[src/rtl/pmem_arbiter.sv]
// pmem_arbiter: grants one of the I-cache or D-cache the single downstream
// cacheline port and holds that grant until the downstream transfer
// completes. Responses go back only to the granted requester.
// Optional feature macro: PMEM_ARB_ROUND_ROBIN_EN. When it is defined, a tie
// alternates between the two caches. When it is undefined, the D-cache
// always wins a tie.
module pmem_arbiter (
  input  logic         clk,
  input  logic         rst,
  // I-cache side
  input  logic         i_pmem_read,
  input  logic [31:0]  i_pmem_address,
  output logic [255:0] i_pmem_rdata,
  output logic         i_pmem_resp,
  // D-cache side
  input  logic         d_pmem_read,
  input  logic         d_pmem_write,
  input  logic [31:0]  d_pmem_address,
  input  logic [255:0] d_pmem_wdata,
  output logic [255:0] d_pmem_rdata,
  output logic         d_pmem_resp,
  // downstream cacheline adaptor
  output logic         mem_read,
  output logic         mem_write,
  output logic [31:0]  mem_address,
  output logic [255:0] mem_wdata,
  input  logic [255:0] mem_rdata,
  input  logic         mem_resp
);

  typedef enum logic [1:0] {IDLE, I_SERVE, D_SERVE} state_t;

  state_t r_state, w_next;
  logic   w_i_req, w_d_req;
  logic   w_tie_to_i;   // who wins when both caches request in IDLE

  assign w_i_req = i_pmem_read;
  assign w_d_req = d_pmem_read | d_pmem_write;

`ifdef PMEM_ARB_ROUND_ROBIN_EN
  logic r_last_d;       // 1 = D-cache was served last
  // Remember who completed the most recent transfer; a stray resp in IDLE
  // does not count as a completion.
  always_ff @(posedge clk) begin
    if (rst)
      r_last_d <= 1'b1;
    else if (mem_resp && r_state != IDLE)
      r_last_d <= (r_state == D_SERVE);
  end
  assign w_tie_to_i = r_last_d;
`else
  assign w_tie_to_i = 1'b0;
`endif

  // State register: the grant decision is registered, so requester inputs
  // never reach the downstream port without passing through IDLE first.
  always_ff @(posedge clk) begin
    if (rst) r_state <= IDLE;
    else     r_state <= w_next;
  end

  // Next-state: pick a winner in IDLE, hold the grant until mem_resp even if
  // the requester withdraws (the downstream burst has to finish).
  always_comb begin
    w_next = r_state;
    unique case (r_state)
      IDLE: begin
        if (w_i_req && w_d_req) w_next = w_tie_to_i ? I_SERVE : D_SERVE;
        else if (w_i_req)       w_next = I_SERVE;
        else if (w_d_req)       w_next = D_SERVE;
      end
      I_SERVE: if (mem_resp) w_next = IDLE;
      D_SERVE: if (mem_resp) w_next = IDLE;
      default: w_next = IDLE;
    endcase
  end

  // Downstream request mux and response steering; all of it is zero in IDLE.
  always_comb begin
    mem_read    = 1'b0;
    mem_write   = 1'b0;
    mem_address = '0;
    mem_wdata   = '0;
    i_pmem_resp = 1'b0;
    d_pmem_resp = 1'b0;
    unique case (r_state)
      I_SERVE: begin
        mem_read    = i_pmem_read;
        mem_address = i_pmem_address;
        i_pmem_resp = mem_resp;
      end
      D_SERVE: begin
        // A writeback goes out before the fill, so write suppresses read.
        mem_read    = d_pmem_read & ~d_pmem_write;
        mem_write   = d_pmem_write;
        mem_address = d_pmem_address;
        mem_wdata   = d_pmem_wdata;
        d_pmem_resp = mem_resp;
      end
      default: ;
    endcase
  end

  assign i_pmem_rdata = mem_rdata;
  assign d_pmem_rdata = mem_rdata;

endmodule

[config.mk]
export PLATFORM = asap7
export DESIGN_NAME = pmem_arbiter
export DESIGN_NICKNAME = d
export VERILOG_FILES = /design/src/rtl/pmem_arbiter.sv
export SDC_FILE = /design/constraint.sdc
export NUM_CORES = 1
export LEC_CHECK = 0
export BUFFER_PORTS_ARGS = -buffer_cell BUFx3_ASAP7_75t_R
export CORE_AREA = 0.8 0.8 46.8 47
export CORNER = WC
export CTS_CLUSTER_SIZE = 40
export DETAILED_ROUTE_END_ITERATION = 7
export DIE_AREA = 0 0 47.6 47.8
export HOLD_SLACK_MARGIN = 8.0
export PLACE_DENSITY = 0.3
export REMOVE_ABC_BUFFERS = 1
export SETUP_SLACK_MARGIN = 20.0
export SLEW_MARGIN = 15
export SYNTH_ARGS = -nofsm -noshare
export SYNTH_HDL_FRONTEND = slang
export SYNTH_SLANG_ARGS = --single-unit
[constraint.sdc]
# times in ps, capacitances in fF
create_clock -name clk -period 370 [get_ports clk]
set_input_delay 37 -clock clk [delete_from_list [all_inputs] [get_ports clk]]
set_output_delay 37 -clock clk [all_outputs]
set_load 2 [all_outputs]
[asap7_excerpts/config.mk]
# Some lines of asap7/config.mk
# A value set with ?= is a default, which the design's own settings replace.
export DONT_USE_CELLS          = *x1p*_ASAP7* *xp*_ASAP7*
export DONT_USE_CELLS          += SDF* ICG*
export IO_PLACER_H             ?= M4
export IO_PLACER_V             ?= M5
export MIN_ROUTING_LAYER       ?= M2
export MIN_CLK_ROUTING_LAYER   ?= M4
export MAX_ROUTING_LAYER       ?= M7
[asap7_excerpts/tech.lef]
# Some lines of asap7/lef/asap7_tech_1x_201209.lef
LAYER M2
  TYPE ROUTING ;
  DIRECTION HORIZONTAL ;
  WIDTH 0.018 ;
  PITCH 0.045 0.036 ;
END M2
LAYER M3
  TYPE ROUTING ;
  DIRECTION VERTICAL ;
  PITCH 0.036 ;
  WIDTH 0.018 ;
END M3
LAYER M4
  TYPE ROUTING ;
  DIRECTION HORIZONTAL ;
  PITCH 0.048 ;
  WIDTH 0.024 ;
END M4
LAYER M5
  TYPE ROUTING ;
  DIRECTION VERTICAL ;
  PITCH 0.048 ;
  WIDTH 0.024 ;
END M5
LAYER M6
  TYPE ROUTING ;
  DIRECTION HORIZONTAL ;
  PITCH 0.064 ;
  WIDTH 0.032 ;
END M6
LAYER M7
  TYPE ROUTING ;
  DIRECTION VERTICAL ;
  PITCH 0.064 ;
  WIDTH 0.032 ;
  TYPE ROUTING ;
  DIRECTION VERTICAL ;
END M7
# Some lines of asap7/lef/asap7sc7p5t_28_R_1x_220121a.lef
SITE asap7sc7p5t
  CLASS CORE ;
  SIZE 0.054 BY 0.270 ;
END asap7sc7p5t
[asap7_excerpts/setRC.tcl]
# Some lines of asap7/setRC.tcl
# Resistance in kohm and capacitance in fF, per um of wire. Final timing uses extracted values instead.
set_layer_rc -layer M2 -resistance 4.62311E-02 -capacitance 1.84542E-01
set_layer_rc -layer M3 -resistance 3.63251E-02 -capacitance 1.53955E-01
set_layer_rc -layer M4 -resistance 2.03083E-02 -capacitance 1.89434E-01
set_layer_rc -layer M5 -resistance 1.93005E-02 -capacitance 1.71593E-01
set_layer_rc -layer M6 -resistance 1.18619E-02 -capacitance 1.76146E-01
set_layer_rc -layer M7 -resistance 1.25311E-02 -capacitance 1.47030E-01
set_wire_rc -signal -resistance 3.23151E-02 -capacitance 1.73323E-01
set_wire_rc -clock -resistance 5.13971E-02 -capacitance 1.44549E-01
[asap7_excerpts/cells.lib]
/* An excerpt, not the whole library; the values are those that the flow read. It holds, for a
   selection of cell families, the type with the most total area after synthesis (run 1). It also
   covers part of the worst setup path after layout (run 1). Delay tables are given for some arcs of
   that path, cut to the rows and columns near its slews and loads. Of an arc's conditions, only
   those that set its delay on the path are kept. Further tables are examples, with their first few
   index points only. All files have the units and conditions of the first. Other cells, attributes
   and tables are omitted. */
/* asap7/lib/NLDM/asap7sc7p5t_AO_RVT_SS_nldm_211120.lib.gz */
library (asap7sc7p5t_AO_RVT_SS_nldm_211120) {
  delay_model : table_lookup;
  capacitive_load_unit (1,ff);
  leakage_power_unit : "1pW";
  time_unit : "1ps";
  voltage_unit : "1V";
  nom_temperature : 100;
  nom_voltage : 0.63;
  operating_conditions (PVT_0P63V_100C) {
    process : 1;
    temperature : 100;
    voltage : 0.63;
  }
  lu_table_template (delay_template_7x7_x1) {
    variable_1 : input_net_transition;
    variable_2 : total_output_net_capacitance;
  }
  cell (AO22x2_ASAP7_75t_R) {
    area : 0.1458;
    leakage_power () {
      value : 2634.74;
    }
    pin (Y) {
      direction : output;
      function : "(A1 * A2) + (B1 * B2)";
      timing () {
        related_pin : "B1";
        timing_sense : positive_unate;
        timing_type : combinational;
        when : "(!A1 * A2 * B2)";
        cell_rise (delay_template_7x7_x1) {
          index_1 ("80, 160, 320");
          index_2 ("1.44, 2.88");
          values ( \
            "47.405, 53.5131", \
            "58.9159, 65.3714", \
            "75.1315, 82.18" \
          );
        }
      }
    }
    pin (A1) {
      direction : input;
      capacitance : 0.470834;
    }
    pin (A2) {
      direction : input;
      capacitance : 0.516788;
    }
    pin (B1) {
      direction : input;
      capacitance : 0.504317;
    }
    pin (B2) {
      direction : input;
      capacitance : 0.543511;
    }
  }
}
/* asap7/lib/NLDM/asap7sc7p5t_INVBUF_RVT_SS_nldm_220122.lib.gz */
library (asap7sc7p5t_INVBUF_RVT_SS_nldm_211120) {
  lu_table_template (delay_template_7x7_x1) {
    variable_1 : input_net_transition;
    variable_2 : total_output_net_capacitance;
  }
  power_lut_template (power_template_7x7_x1) {
    variable_1 : input_transition_time;
    variable_2 : total_output_net_capacitance;
  }
  cell (BUFx12f_ASAP7_75t_R) {
    area : 0.26244;
    pin (Y) {
      direction : output;
      function : "A";
      timing () {
        related_pin : "A";
        timing_sense : positive_unate;
        timing_type : combinational;
        cell_fall (delay_template_7x7_x1) {
          index_1 ("40, 80, 160");
          index_2 ("11.52, 23.04");
          values ( \
            "39.4659, 45.3064", \
            "49.6192, 55.7432", \
            "63.2252, 69.7302" \
          );
        }
      }
    }
    pin (A) {
      direction : input;
      capacitance : 2.17579;
    }
  }
  cell (BUFx2_ASAP7_75t_R) {
    area : 0.0729;
    leakage_power () {
      value : 1885.9;
    }
    pin (Y) {
      direction : output;
      function : "A";
      internal_power () {
        related_pin : "A";
        rise_power (power_template_7x7_x1) {
          index_1 ("5, 10, 20");
          index_2 ("1.44, 2.88");
          values ( \
            "0.136934, 0.143171", \
            "0.135041, 0.141069", \
            "0.130876, 0.135984" \
          );
        }
      }
    }
    pin (A) {
      direction : input;
      capacitance : 0.5065;
    }
  }
  cell (BUFx6f_ASAP7_75t_R) {
    area : 0.1458;
    pin (Y) {
      direction : output;
      function : "A";
      timing () {
        related_pin : "A";
        timing_sense : positive_unate;
        timing_type : combinational;
        cell_rise (delay_template_7x7_x1) {
          index_1 ("20, 40, 80");
          index_2 ("2.88, 5.76");
          values ( \
            "26.0903, 29.8465", \
            "32.6793, 36.4116", \
            "41.9632, 45.89" \
          );
        }
      }
    }
    pin (A) {
      direction : input;
      capacitance : 1.11924;
    }
  }
  cell (INVx11_ASAP7_75t_R) {
    area : 0.18954;
    pin (Y) {
      direction : output;
      function : "!A";
      timing () {
        related_pin : "A";
        timing_sense : negative_unate;
        timing_type : combinational;
        cell_rise (delay_template_7x7_x1) {
          index_1 ("20, 40");
          index_2 ("11.52, 23.04, 46.08");
          values ( \
            "17.5328, 24.5122, 38.3453", \
            "23.2038, 31.8674, 45.8096" \
          );
        }
      }
    }
    pin (A) {
      direction : input;
      capacitance : 5.8646;
    }
  }
}
/* asap7/lib/NLDM/asap7sc7p5t_SEQ_RVT_SS_nldm_220123.lib */
library (asap7sc7p5t_SEQ_RVT_SS_nldm_220123) {
  lu_table_template (delay_template_7x7) {
    variable_1 : input_net_transition;
    variable_2 : total_output_net_capacitance;
  }
  cell (DFFHQNx2_ASAP7_75t_R) {
    area : 0.30618;
    pin (QN) {
      direction : output;
      function : "IQN";
      timing () {
        related_pin : "CLK";
        timing_sense : non_unate;
        timing_type : rising_edge;
        cell_fall (delay_template_7x7) {
          index_1 ("5, 10");
          index_2 ("1.44, 2.88, 5.76");
          values ( \
            "87.5359, 97.0446, 111.834", \
            "89.4585, 98.9189, 113.782" \
          );
        }
      }
    }
    pin (CLK) {
      direction : input;
      capacitance : 0.44817;
    }
    pin (D) {
      direction : input;
      capacitance : 0.52508;
    }
    ff (IQN,IQNN) {
      clocked_on : "CLK";
      next_state : "!D";
    }
  }
}
/* asap7/lib/NLDM/asap7sc7p5t_SIMPLE_RVT_SS_nldm_211120.lib.gz */
library (asap7sc7p5t_SIMPLE_RVT_SS_nldm_211120) {
  lu_table_template (delay_template_7x7_x1) {
    variable_1 : input_net_transition;
    variable_2 : total_output_net_capacitance;
  }
  cell (AND2x6_ASAP7_75t_R) {
    area : 0.17496;
    pin (Y) {
      direction : output;
      function : "(A * B)";
      timing () {
        related_pin : "A";
        timing_sense : positive_unate;
        timing_type : combinational;
        cell_rise (delay_template_7x7_x1) {
          index_1 ("20, 40");
          index_2 ("11.52, 23.04, 46.08");
          values ( \
            "46.5723, 59.8965, 85.0788", \
            "51.688, 64.9613, 90.0755" \
          );
        }
      }
    }
    pin (A) {
      direction : input;
      capacitance : 0.952092;
    }
    pin (B) {
      direction : input;
      capacitance : 0.914544;
    }
  }
  cell (AND3x2_ASAP7_75t_R) {
    area : 0.10206;
    leakage_power () {
      value : 2405.5;
    }
    pin (Y) {
      direction : output;
      function : "(A * B * C)";
    }
    pin (A) {
      direction : input;
      capacitance : 0.548068;
    }
    pin (B) {
      direction : input;
      capacitance : 0.509482;
    }
    pin (C) {
      direction : input;
      capacitance : 0.542222;
    }
  }
}
The excerpt's cells in the synthesized netlist (run 1)

Instances and area:

| cell type                     | number | area of all instances (µm²) |
|---|---|---|
| BUFx2                         | 525    | 38.272 |
| AND3x2                        | 113    | 11.533 |
| AO22x2                        | 30     | 4.374 |
| BUFx6f                        | 15     | 2.187 |
| BUFx12f                       | 4      | 1.050 |
| types not in the excerpt (15) | 197    | 20.150 |
| all cells                     | 884    | 77.566 |

Worst setup path after layout (run 1), arc by arc

Extracted parasitics: loads include the wires, and delays are computed at the effective capacitance, not at the whole load.

Path type: reg-to-output
Launch clock arrival: 48.7 ps

Arcs:

| cell type | pins    | transitions | wire delay to the input (ps) | input transition (ps) | load (fF) | arc delay (ps) |
|---|---|---|---|---|---|---|
| DFFHQNx2  | CLK->QN | rise->fall  | 0.0                          | 9.4                   | 2.35      | 95.2 |
| BUFx12f   | A->Y    | fall->fall  | 0.2                          | 45.2                  | 18.82     | 42.1 |
| INVx11    | A->Y    | fall->rise  | 3.0                          | 29.7                  | 16.33     | 21.4 |
| AND2x6    | A->Y    | rise->rise  | 0.5                          | 33.0                  | 25.35     | 56.9 |
| AO22x2    | B1->Y   | rise->rise  | 18.0                         | 93.9                  | 1.40      | 49.2 |
| BUFx6f    | A->Y    | rise->rise  | 0.2                          | 20.9                  | 2.30      | 25.6 |

Data arrival time: 361.2 ps
Required time: 333.0 ps
Path slack: -28.2 ps

==> impl_results.md, run 1 <==
- Result of the run: finished with violations
- Violated checks: setup timing
- Drt total wl: 24750 um
- M2 usage in global routing: a little under 9%
- Time the worst path needs with I/O delays and setup: about 400 ps
- Worst min path class: in -> reg
- Cells traversed along the worst timing path: BUFx12f, INVx11, AND2x6, AO22x2, BUFx6f
- Post-route setup TNS: -3445 ps
- Leakage power: 2.099 uW
- Worst Setup Slack, final: -28.22 ps
- Average instance area after synthesis: just under 0.09 um^2
- Number of buffers inserted for hold repair after clock tree synthesis: 0
- Final hold violation count: 0
- Worst flop-to-flop path startpoint: r_state[0]
- Gr busiest metal: M5
- Post-detailed-route via-to-cell ratio: 7.136
- Layout overhead on the synthesized area: 47.26%
- Slew Limit Fails: 0
- Clock transition at the register clock pins on the worst setup and hold paths after CTS: around 9.4 ps
- Via count of the routed design: approximately 10000
- Flop and latch count out of synthesis: 2
- Proportion of synthesized flip-flops having asynchronous set or reset: 0%
- Post-route clock skew: 0.9514 ps
- Startpoint type of the worst setup path: flop
- Global routing usage on M3: approximately 9%
- Routability-driven placement congestion ratio: around 0.63
- Routed Antenna Nets: 0
- # rows: 171
- Routed length per instance: 17.59 um
- Clock Tree Root: BUFx16f_ASAP7_75t_R
- Worst Setup End Kind: primary output
- Max-slew headroom: 70.65%
- Worst hold stages: 3
- Maximum fanout along the worst path: 33
- Final worst-path cycle share: 107.6%
- Synth top area cells: BUFx2_ASAP7_75t_R 49%, AND3x2_ASAP7_75t_R 15%, AND3x1_ASAP7_75t_R 15%, AO22x2_ASAP7_75t_R 5.6%, AND3x4_ASAP7_75t_R 4.2%
- Largest Register: r_state
- Pin count of the biggest net entering global routing: 39
- Flip-flop count of the largest register, all copies and words added: 2
- End point of the worst hold path: r_state[1]
- Number of port buffers: around 620
- Transition at the pin with the smallest max-transition slack: 93.91 ps
- Finish-stage setup viols: between 200 and 300
- Slowest stage cell on the critical path: DFFHQNx2_ASAP7_75t_R
- Number of standard cells after synthesis: between 800 and 900
- Total power: ~380 uW
- Max-cap violations: 0
- FF-to-FF setup slack: around 54 ps
- Primary FF master, synth: DFFHQNx1_ASAP7_75t_R
- Core ar.: 0.002122 mm^2
- DRC errors left: 0
- Via count of the first global-routing pass: 8357
- Setup repair after global routing missed its margin: true
- Hpwl dp: 22860 um
- Wire length of the first global-routing pass: roughly 26000 um
- Fmax: 2511 MHz
- Initial DRC Count: approximately 180
- Power Density: about 3300 mW/mm^2
- Total number of H-tree levels: 1
- Bufs on Longest Clock Path: 2
- Min-Delay Startpoint: rst
- All-layer global routing usage: between 10% and 20%
- First-pass detailed-route iteration total: 5
- Cell area reported after detailed placement: just over 100 um^2
- Stage delay of the slowest cell on the critical path: approximately 95 ps
- Synthesized cell area: about 78 um^2
- Max rail drop VDD: around 1700 uV
- Endpoint of the worst register-to-register path: r_state[0]
- Critical path type: reg -> out
- Required time of the critical path: about 330 ps
- GR Layer Usage M4: between 10% and 20%
- Fraction of final layout cells sized beyond drive strength 1: a little under nine tenths
- Total number of clock tree sinks: 2
- Starting density of the core: under 10%
- Post-route standard cell area excluding fillers: approximately 110 um^2
- Clock tree from TritonCTS: built
- Clock latency on the worst-skew pair: between 40 and 50 ps
- Most numerous cell types in the synthesized netlist: 525 x BUFx2_ASAP7_75t_R, 131 x AND3x1_ASAP7_75t_R, 113 x AND3x2_ASAP7_75t_R
- Overall die width: ~48 um
- Final-stage net count: roughly 1600
- Length in cells of the worst reg-to-reg path: 5
- GR Overflow Total: 0
- Cell variety after synth: 20
- Largest registers in the final layout: r_state (2)
- I/O pin count: 1386
- Seq/Total Area, Yosys: less than 1%
- Height of the die: approximately 48 um
- Biggest area consumer among synthesized cells: BUFx2_ASAP7_75t_R
- Diodes inserted: 0
- Fraction of post-synthesis cell area in the top cell type by area: a little under 50%
- WP data arrival: between 300 and 400 ps
- Clock buffers created by TritonCTS: 3
- Most frequent cell after synthesis: BUFx2_ASAP7_75t_R
- Yosys warning total: 1
- Die area: approximately 0.0023 mm^2
-- power by group --
part / internal (uW) / leakage (uW) / switching (uW)
clock network: 45.5 / 0.0222 / 6.88
registers: 5.64 / 0.00714 / 0.291
logic: 183 / 2.07 / 135
total: 234 / 2.10 / 142
-- kinds of logic after synthesis --
| family | count (synthesis) | share of synthesized area [%] |
|---|---|---|
| AOI/OAI and AO/OA | 34 | 6.278 |
| buffers and inverters | 581 | 58.23 |
| DFF | 2 | 0.7519 |
| and+or+nand+nor | 267 | 34.74 |
-- worst max path at each step --
| stage | slack [ps] | endpoint | startpoint |
|---|---|---|---|
| floorplan | -1108 | mem_read | r_state[0] |
| global placement | -8 | mem_read | r_state[1] |
| detailed placement | -6 | mem_read | r_state[1] |
| CTS | -31 | mem_address[11] | r_state[0] |
| global route | -37 | mem_wdata[57] | r_state[0] |
| finish | -28 | mem_address[18] | r_state[1] |
-- what timing repair did --
item / 4_1_cts / 5_1_grt
setup endpoints to repair: 292 / 292
resized for setup: 128 / 54
hold endpoints to repair: 0 / 0
setup buffers: 4 / 0
cloned: 10 / 6
pin swaps: 11 / 0
-- routing by layer --
metal | wire [um] | up-vias
M7 | 737 | -
M6 | 2294 | 90
M5 | 7269 | 376
M4 | 6871 | 1319
M3 | 4196 | 1631
M2 | 3378 | 4034
M1 | - | 2591
-- area by class of cell --
type	instances	area, um^2
Tap cell	428	12.48
Timing Repair Buffer	665	67.05
Multi-Input combinational cell	301	32.19
Fill cell	7595	2007
Sequential cell	2	0.6269
Clock buffer	4	1.035
Timing Repair inverter	3	0.4520
Inverter	4	0.3791
-- layout by cell type (no fill, tap or decap), types with 2 or more instances in the layout --
cell                   n
INVx1_ASAP7_75t_R      2
BUFx4f_ASAP7_75t_R     6
AND3x1_ASAP7_75t_R   127
AND3x4_ASAP7_75t_R    18
BUFx12f_ASAP7_75t_R   25
BUFx16f_ASAP7_75t_R    5
AND3x2_ASAP7_75t_R   115
NAND2x1_ASAP7_75t_R    2
AO22x2_ASAP7_75t_R    32
BUFx2_ASAP7_75t_R      4
NOR2x1_ASAP7_75t_R     2
BUFx6f_ASAP7_75t_R    63
BUFx3_ASAP7_75t_R    563
-- critical path: cells and delay by family, from the launching register on --
family          cells  cell delay [ps]
simple gates        1               57
compound gates      1               49
buf+inv             3               89
flops               1               95
-- metrics by stage --
stage / hold WS [ps] / utilization [%] / setup WS [ps] / std cells
final: 29.47 / 5.383 / -28.22 / 1407
after CTS: 23.46 / 5.245 / -30.96 / 1401
after global routing: 29.46 / 5.383 / -36.71 / 1407
after global placement: 79.31 / 4.833 / -8.056 / 1383
after detailed placement: 79.31 / 4.833 / -5.683 / 1383
after floorplan: 50.22 / - / -1108 / 307
Note: power is estimated with default switching activity, not from simulation.
==> run 2: changes to the inputs <==
Settings changed: CORE_AREA 0.8 0.8 46.8 47 to 0.8 0.8 46.4 46.6, DIE_AREA 0 0 47.6 47.8 to 0 0 47.2 47.4.
Clock period 370 ps to 460 ps, I/O delays scaled along.
==> run 2 against run 1 <==
Against the previous run: the run now ends clean; cell area shrank 8.7%; clock skew is 0.14 ps higher; core utilization decreased by 0.37 points; global-route usage up 0.48 points; hold slack better by 7.6 ps; via count fell by 0.50%; sequential share of layout area rose by 0.052 points; total power down 25%; die area decreased by 1.7%; critical endpoint is now mem_address[0].
==> impl_results.md, run 2 (synthesized netlist as in run 1, its figures left out) <==
- Result of the run: finished clean
- Final-stage net count: approximately 1500
- Via count of the first global-routing pass: 8347
- Clock transition at the register clock pins on the worst setup and hold paths after CTS: roughly 10 ps
- Most frequent cells in the layout: 622 x BUFx3_ASAP7_75t_R, 131 x AND3x1_ASAP7_75t_R, 113 x AND3x2_ASAP7_75t_R, 30 x AO22x2_ASAP7_75t_R, 16 x AND3x4_ASAP7_75t_R
- Core ar.: ~0.0021 mm^2
- Power Density: around 2700 mW/mm^2
- Layout overhead on the synthesized area: 34.42%
- Overall die width: approximately 47 um
- GR Overflow Total: 0
- Fraction of final layout cells sized beyond drive strength 1: a little under nine tenths
- Stage delay of the slowest cell on the critical path: between 100 and 150 ps
- Hpwl dp: around 24000 um
- Wire length of the first global-routing pass: around 27000 um
- Finish-stage setup viols: 0
- Die area: around 0.0022 mm^2
- Max-slew headroom: around 49%
- Critical path type: reg -> out
- Largest registers in the final layout: r_state (2)
- Worst hold stages: 3
- Largest delay contributor family on the critical path: flip-flops
- Routability-driven placement congestion ratio: between 0.6 and 0.7
- Number of buffers inserted for hold repair after clock tree synthesis: 0
- I/O pin count: 1386
- Number of fill cells: ~7500
- Time the worst path needs with I/O delays and setup: about 430 ps
- Commonest non-fill, non-tap cell in the layout: BUFx3_ASAP7_75t_R
- Slew Limit Fails: 0
- Endpoint of the worst register-to-register path: r_state[1]
- Clock tree from TritonCTS: built
- Post-detailed-route via-to-cell ratio: a little over 7
- End point of the worst hold path: r_state[1]
- Flip-flop count of the largest register, all copies and words added: 2
- Diodes inserted: 0
- Transition at the pin with the smallest max-transition slack: ~160 ps
- Cells traversed along the worst timing path: INVx1, AND2x2, BUFx4f, AO22x1, BUFx3
- Worst flop-to-flop path startpoint: r_state[1]
- Clock Tree Root: BUFx16f_ASAP7_75t_R
- Maximum fanout along the worst path: 13
- Total number of H-tree levels: 1
- Final hold violation count: 0
- Initial DRC Count: 288
- WP data arrival: around 390 ps
- Number of port buffers: roughly 600
- Routed length per instance: approximately 18 um
- First-pass detailed-route iteration total: 4
- FF-to-FF setup slack: between 100 and 150 ps
- Total number of clock tree sinks: 2
- Total power: approximately 280 uW
- Worst min path class: in -> reg
- Drt total wl: roughly 25000 um
- Min-Delay Startpoint: rst
- Post-route setup TNS: 0 ps
- Required time of the critical path: 414 ps
- Length in cells of the worst reg-to-reg path: 6
- Leakage power: roughly 1.8 uW
- Clock latency on the worst-skew pair: between 40 and 50 ps
- Fmax: approximately 2300 MHz
- Max rail drop VDD: 779.6 uV
- All-layer global routing usage: between 10% and 20%
- Height of the die: 47.40 um
- Pin count of the biggest net entering global routing: 62
- DRC errors left: 0
- Setup repair after global routing missed its margin: true
- Starting density of the core: about 3.7%
- Final worst-path cycle share: between 90 and 100%
- Routed Antenna Nets: 0
- Via count of the routed design: between 9000 and 10000
- Worst Setup End Kind: primary output
- Bufs on Longest Clock Path: 2
- Clock buffers created by TritonCTS: 3
- Buffers plus inverters on the worst setup path: 3
- Post-route clock skew: roughly 1.1 ps
- Slowest stage cell on the critical path: DFFHQNx3_ASAP7_75t_R
- # rows: between 150 and 200
- Max-cap violations: 0
- Startpoint type of the worst setup path: flop
- Largest Register: r_state
## run 2: repair_timing
action                                  in CTS  in global routing
setup buffers                                1                  5
endpoints found under the hold margin        0                  0
resized for setup                            6                 16
endpoints found under the setup margin     227                168
cloned                                       0                  1
## run 2: power by group
group	switching [uW]	internal, uW
sequential	0.749	4.53
combinational	104	130
clock	6.20	36.6
total	111	172
## run 2: cell type report
class                           count  area (um^2)  area share (%)
Multi-Input combinational cell    301        31.81           30.51
Inverter                            4       0.3208          0.3076
Sequential cell                     2       0.6269          0.6013
Clock buffer                        4        1.035          0.9929
Tap cell                          423        12.33           11.83
Timing Repair inverter              1      0.08748         0.08390
Timing Repair Buffer              650        58.04           55.67
## run 2: how the worst max path moves through the flow
stage               slack [ps]        from  cells past startpoint             end
finish                      26  r_state[0]                      5  mem_address[0]
global route                19  r_state[0]                      4  mem_wdata[235]
floorplan                -1027  r_state[0]                      3        mem_read
global placement            54  r_state[1]                      4  mem_wdata[117]
CTS                         21  r_state[1]                      5   mem_wdata[42]
detailed placement          48  r_state[1]                      4  mem_wdata[117]
## run 2: routing by layer
layer	global-route usage, %	wire length (um)
M2	8.419	3114
M3	8.736	4030
M4	20.50	7180
M5	22.08	7222
M6	11.67	2387
M7	5.745	1345
## run 2: worst min-delay path: stages
cell                delay, ps
BUFx3_ASAP7_75t_R          18
INVx1_ASAP7_75t_R          12
AND4x1_ASAP7_75t_R         25
## run 2: per-stage QoR
stage	instance area (um^2)	utilization (%)	hold slack [ps]	cells	setup WS (ps)
detailed placement	101.9	4.902	87.15	1374	47.98
global placement	101.9	4.902	87.72	1374	53.70
finish	104.3	5.013	37.03	1385	26.29
CTS	103.2	4.962	34.00	1379	20.65
global route	104.3	5.013	37.13	1385	19.48
floorplan	32.62	-	59.22	307	-1027
==> run 3: changes to the inputs <==
Settings changed: BUFFER_PORTS_ARGS -buffer_cell BUFx3_ASAP7_75t_R to unset, CORE_AREA 0.8 0.8 46.4 46.6 to 0.8 0.8 46.7 46.9, DIE_AREA 0 0 47.2 47.4 to 0 0 47.5 47.7, DONT_BUFFER_PORTS set to 1.
==> run 3 against run 2 <==
Against the previous run: hold slack got worse by 24 ps; clock skew decreased by 0.17 ps; routed wire length down 4.7%; clock power hardly changed; critical path type unchanged; critical path depth is 1 lower; critical endpoint is now mem_wdata[133]; register-to-register slack gained 54 ps.
==> impl_results.md, run 3 (synthesized netlist as in run 1, its figures left out) <==
- Post-detailed-route via-to-cell ratio: a little over 9
- Core ar.: around 0.0021 mm^2
- Via count of the first global-routing pass: ~5400
- Max-slew headroom: around 31%
- WP data arrival: 405 ps
- Slew Limit Fails: 0
- Routability-driven placement congestion ratio: about 0.64
- Flip-flop count of the largest register, all copies and words added: 2
- All-layer global routing usage: between 10% and 20%
- Setup repair after global routing missed its margin: true
- Total power: between 150 and 200 uW
- Routed length per instance: 31.53 um
- Required time of the critical path: 414 ps
- Startpoint type of the worst setup path: flop
- Worst Setup End Kind: primary output
- Hpwl dp: around 23000 um
- Transition at the pin with the smallest max-transition slack: between 200 and 250 ps
- Layout overhead on the synthesized area: -35.96%
- Result of the run: finished clean
- DRC errors left: 0
- Max-cap violations: 0
- Number of port buffers: 0
- Max rail drop VDD: roughly 1100 uV
- Final-stage net count: about 920
- Die area: ~0.0023 mm^2
- GR Overflow Total: 0
- Clock buffers created by TritonCTS: 3
- Stage delay of the slowest cell on the critical path: ~120 ps
- I/O pin count: between 1000 and 1500
- Drt total wl: approximately 24000 um
- Finish-stage setup viols: 0
- Number of buffers inserted for hold repair after clock tree synthesis: 0
- Initial DRC Count: around 210
- Post-route setup TNS: 0 ps
- Fraction of final layout cells sized beyond drive strength 1: 61.24%
- Maximum fanout along the worst path: 66
- Clock transition at the register clock pins on the worst setup and hold paths after CTS: ~9.6 ps
- Wire length of the first global-routing pass: 25150 um
- Clock latency on the worst-skew pair: approximately 48 ps
- Bufs on Longest Clock Path: 2
- Critical path type: reg -> out
- Pin count of the biggest net entering global routing: 73
- Slowest stage cell on the critical path: DFFHQNx2_ASAP7_75t_R
- Leakage power: roughly 0.57 uW
- Largest registers in the final layout: r_state (2)
- Clock tree from TritonCTS: built
- Largest Register: r_state
- # rows: between 150 and 200
- Height of the die: approximately 48 um
- Time the worst path needs with I/O delays and setup: around 450 ps
- Routed Antenna Nets: 0
- Final worst-path cycle share: between 90% and 100%
- Most frequent cells in the layout: 124 x AND3x2_ASAP7_75t_R, 120 x AND3x1_ASAP7_75t_R, 30 x AO22x2_ASAP7_75t_R, 16 x AND3x4_ASAP7_75t_R, 11 x BUFx2_ASAP7_75t_R
- Cells traversed along the worst timing path: INVx11, BUFx6f, BUFx12f, AND3x2
- Total number of H-tree levels: 1
- Post-route clock skew: 0.9226 ps
- Via count of the routed design: a little over 7000
- Number of fill cells: 7158
- Final hold violation count: 0
- Clock Tree Root: BUFx16f_ASAP7_75t_R
- Starting density of the core: 3.686%
- Commonest non-fill, non-tap cell in the layout: AND3x2_ASAP7_75t_R
- Power Density: approximately 3300 mW/mm^2
- First-pass detailed-route iteration total: 4
- Worst min path class: in -> reg
- Total number of clock tree sinks: 2
- Fmax: ~2200 MHz
- Overall die width: ~48 um
- Diodes inserted: 0
[run 3: cell types whose count changed in the layout (fill, tap and decap cells not counted), sizes merged]
cell / previous run / this run
INV: 5 / 4
BUF: 654 / 31
[run 3: worst paths after layout]
path                            startpoint        endpoint  slack (ps)  cells after the start
worst max-delay path            r_state[1]  mem_wdata[133]           9                      4
worst max register to register  r_state[1]      r_state[1]         179                      4
worst min-delay path              mem_resp      r_state[1]          13                      2
worst min register to register  r_state[1]      r_state[1]         166                      3
[run 3: power by group]
group | total [uW] | internal [uW] | switching [uW] | leakage (uW)
clock | 42.5 | 36.6 | 5.91 | 0.0222
combinational | 116 | 43.5 | 72.4 | 0.544
sequential | 5.28 | 4.53 | 0.746 | 0.00714
total | 164 | 84.7 | 79.0 | 0.573
[run 3: area by class of cell]
cell class	count	area, um^2	area share [%]
clock buffers	4	1.035	2.084
inverters	4	0.3208	0.6457
multi-input cells	301	32.03	64.48
flip-flops and latches	2	0.6269	1.262
well taps	426	12.42	25.01
repair buffers	27	3.237	6.516
[run 3: stage by stage]
stage / area [um^2] / instances / utilization, % / worst slack [ps] / hold slack [ps]
after floorplan: 32.62 / 307 / - / -1027 / 59.22
after global placement: 47.65 / 757 / 2.264 / 44.27 / 64.38
after detailed placement: 47.65 / 757 / 2.264 / 43.79 / 64.35
after CTS: 49.13 / 761 / 2.335 / 6.587 / 11.23
after global routing: 49.67 / 764 / 2.361 / 2.617 / 13.78
final: 49.67 / 764 / 2.361 / 9.206 / 13.42
[run 3: per-layer routing]
layer  wire length (um)  part of all wire, %  track usage [%]  vias up
M7                 1538                  6.4            6.444        -
M6                 2360                  9.8            11.56      146
M5                 6987                   29            21.01      349
M4                 7270                   30            20.63     1317
M3                 3398                   14            7.266     1622
M2                 2533                   11            6.624     2394
M1                    -                    -                -     1309
[run 3: what timing repair did]
action,4_1_cts,5_1_grt
setup buffers,0,3
endpoints found under the setup margin,227,152
gates resized for setup,18,13
pin swaps,0,0
endpoints found under the hold margin,0,0
[run 3: worst max-delay path: cells and delay by family (launching register included)]
family,cells,cell delay (ps)
flops,1,121
buf+inv,3,123
simple gates,1,69
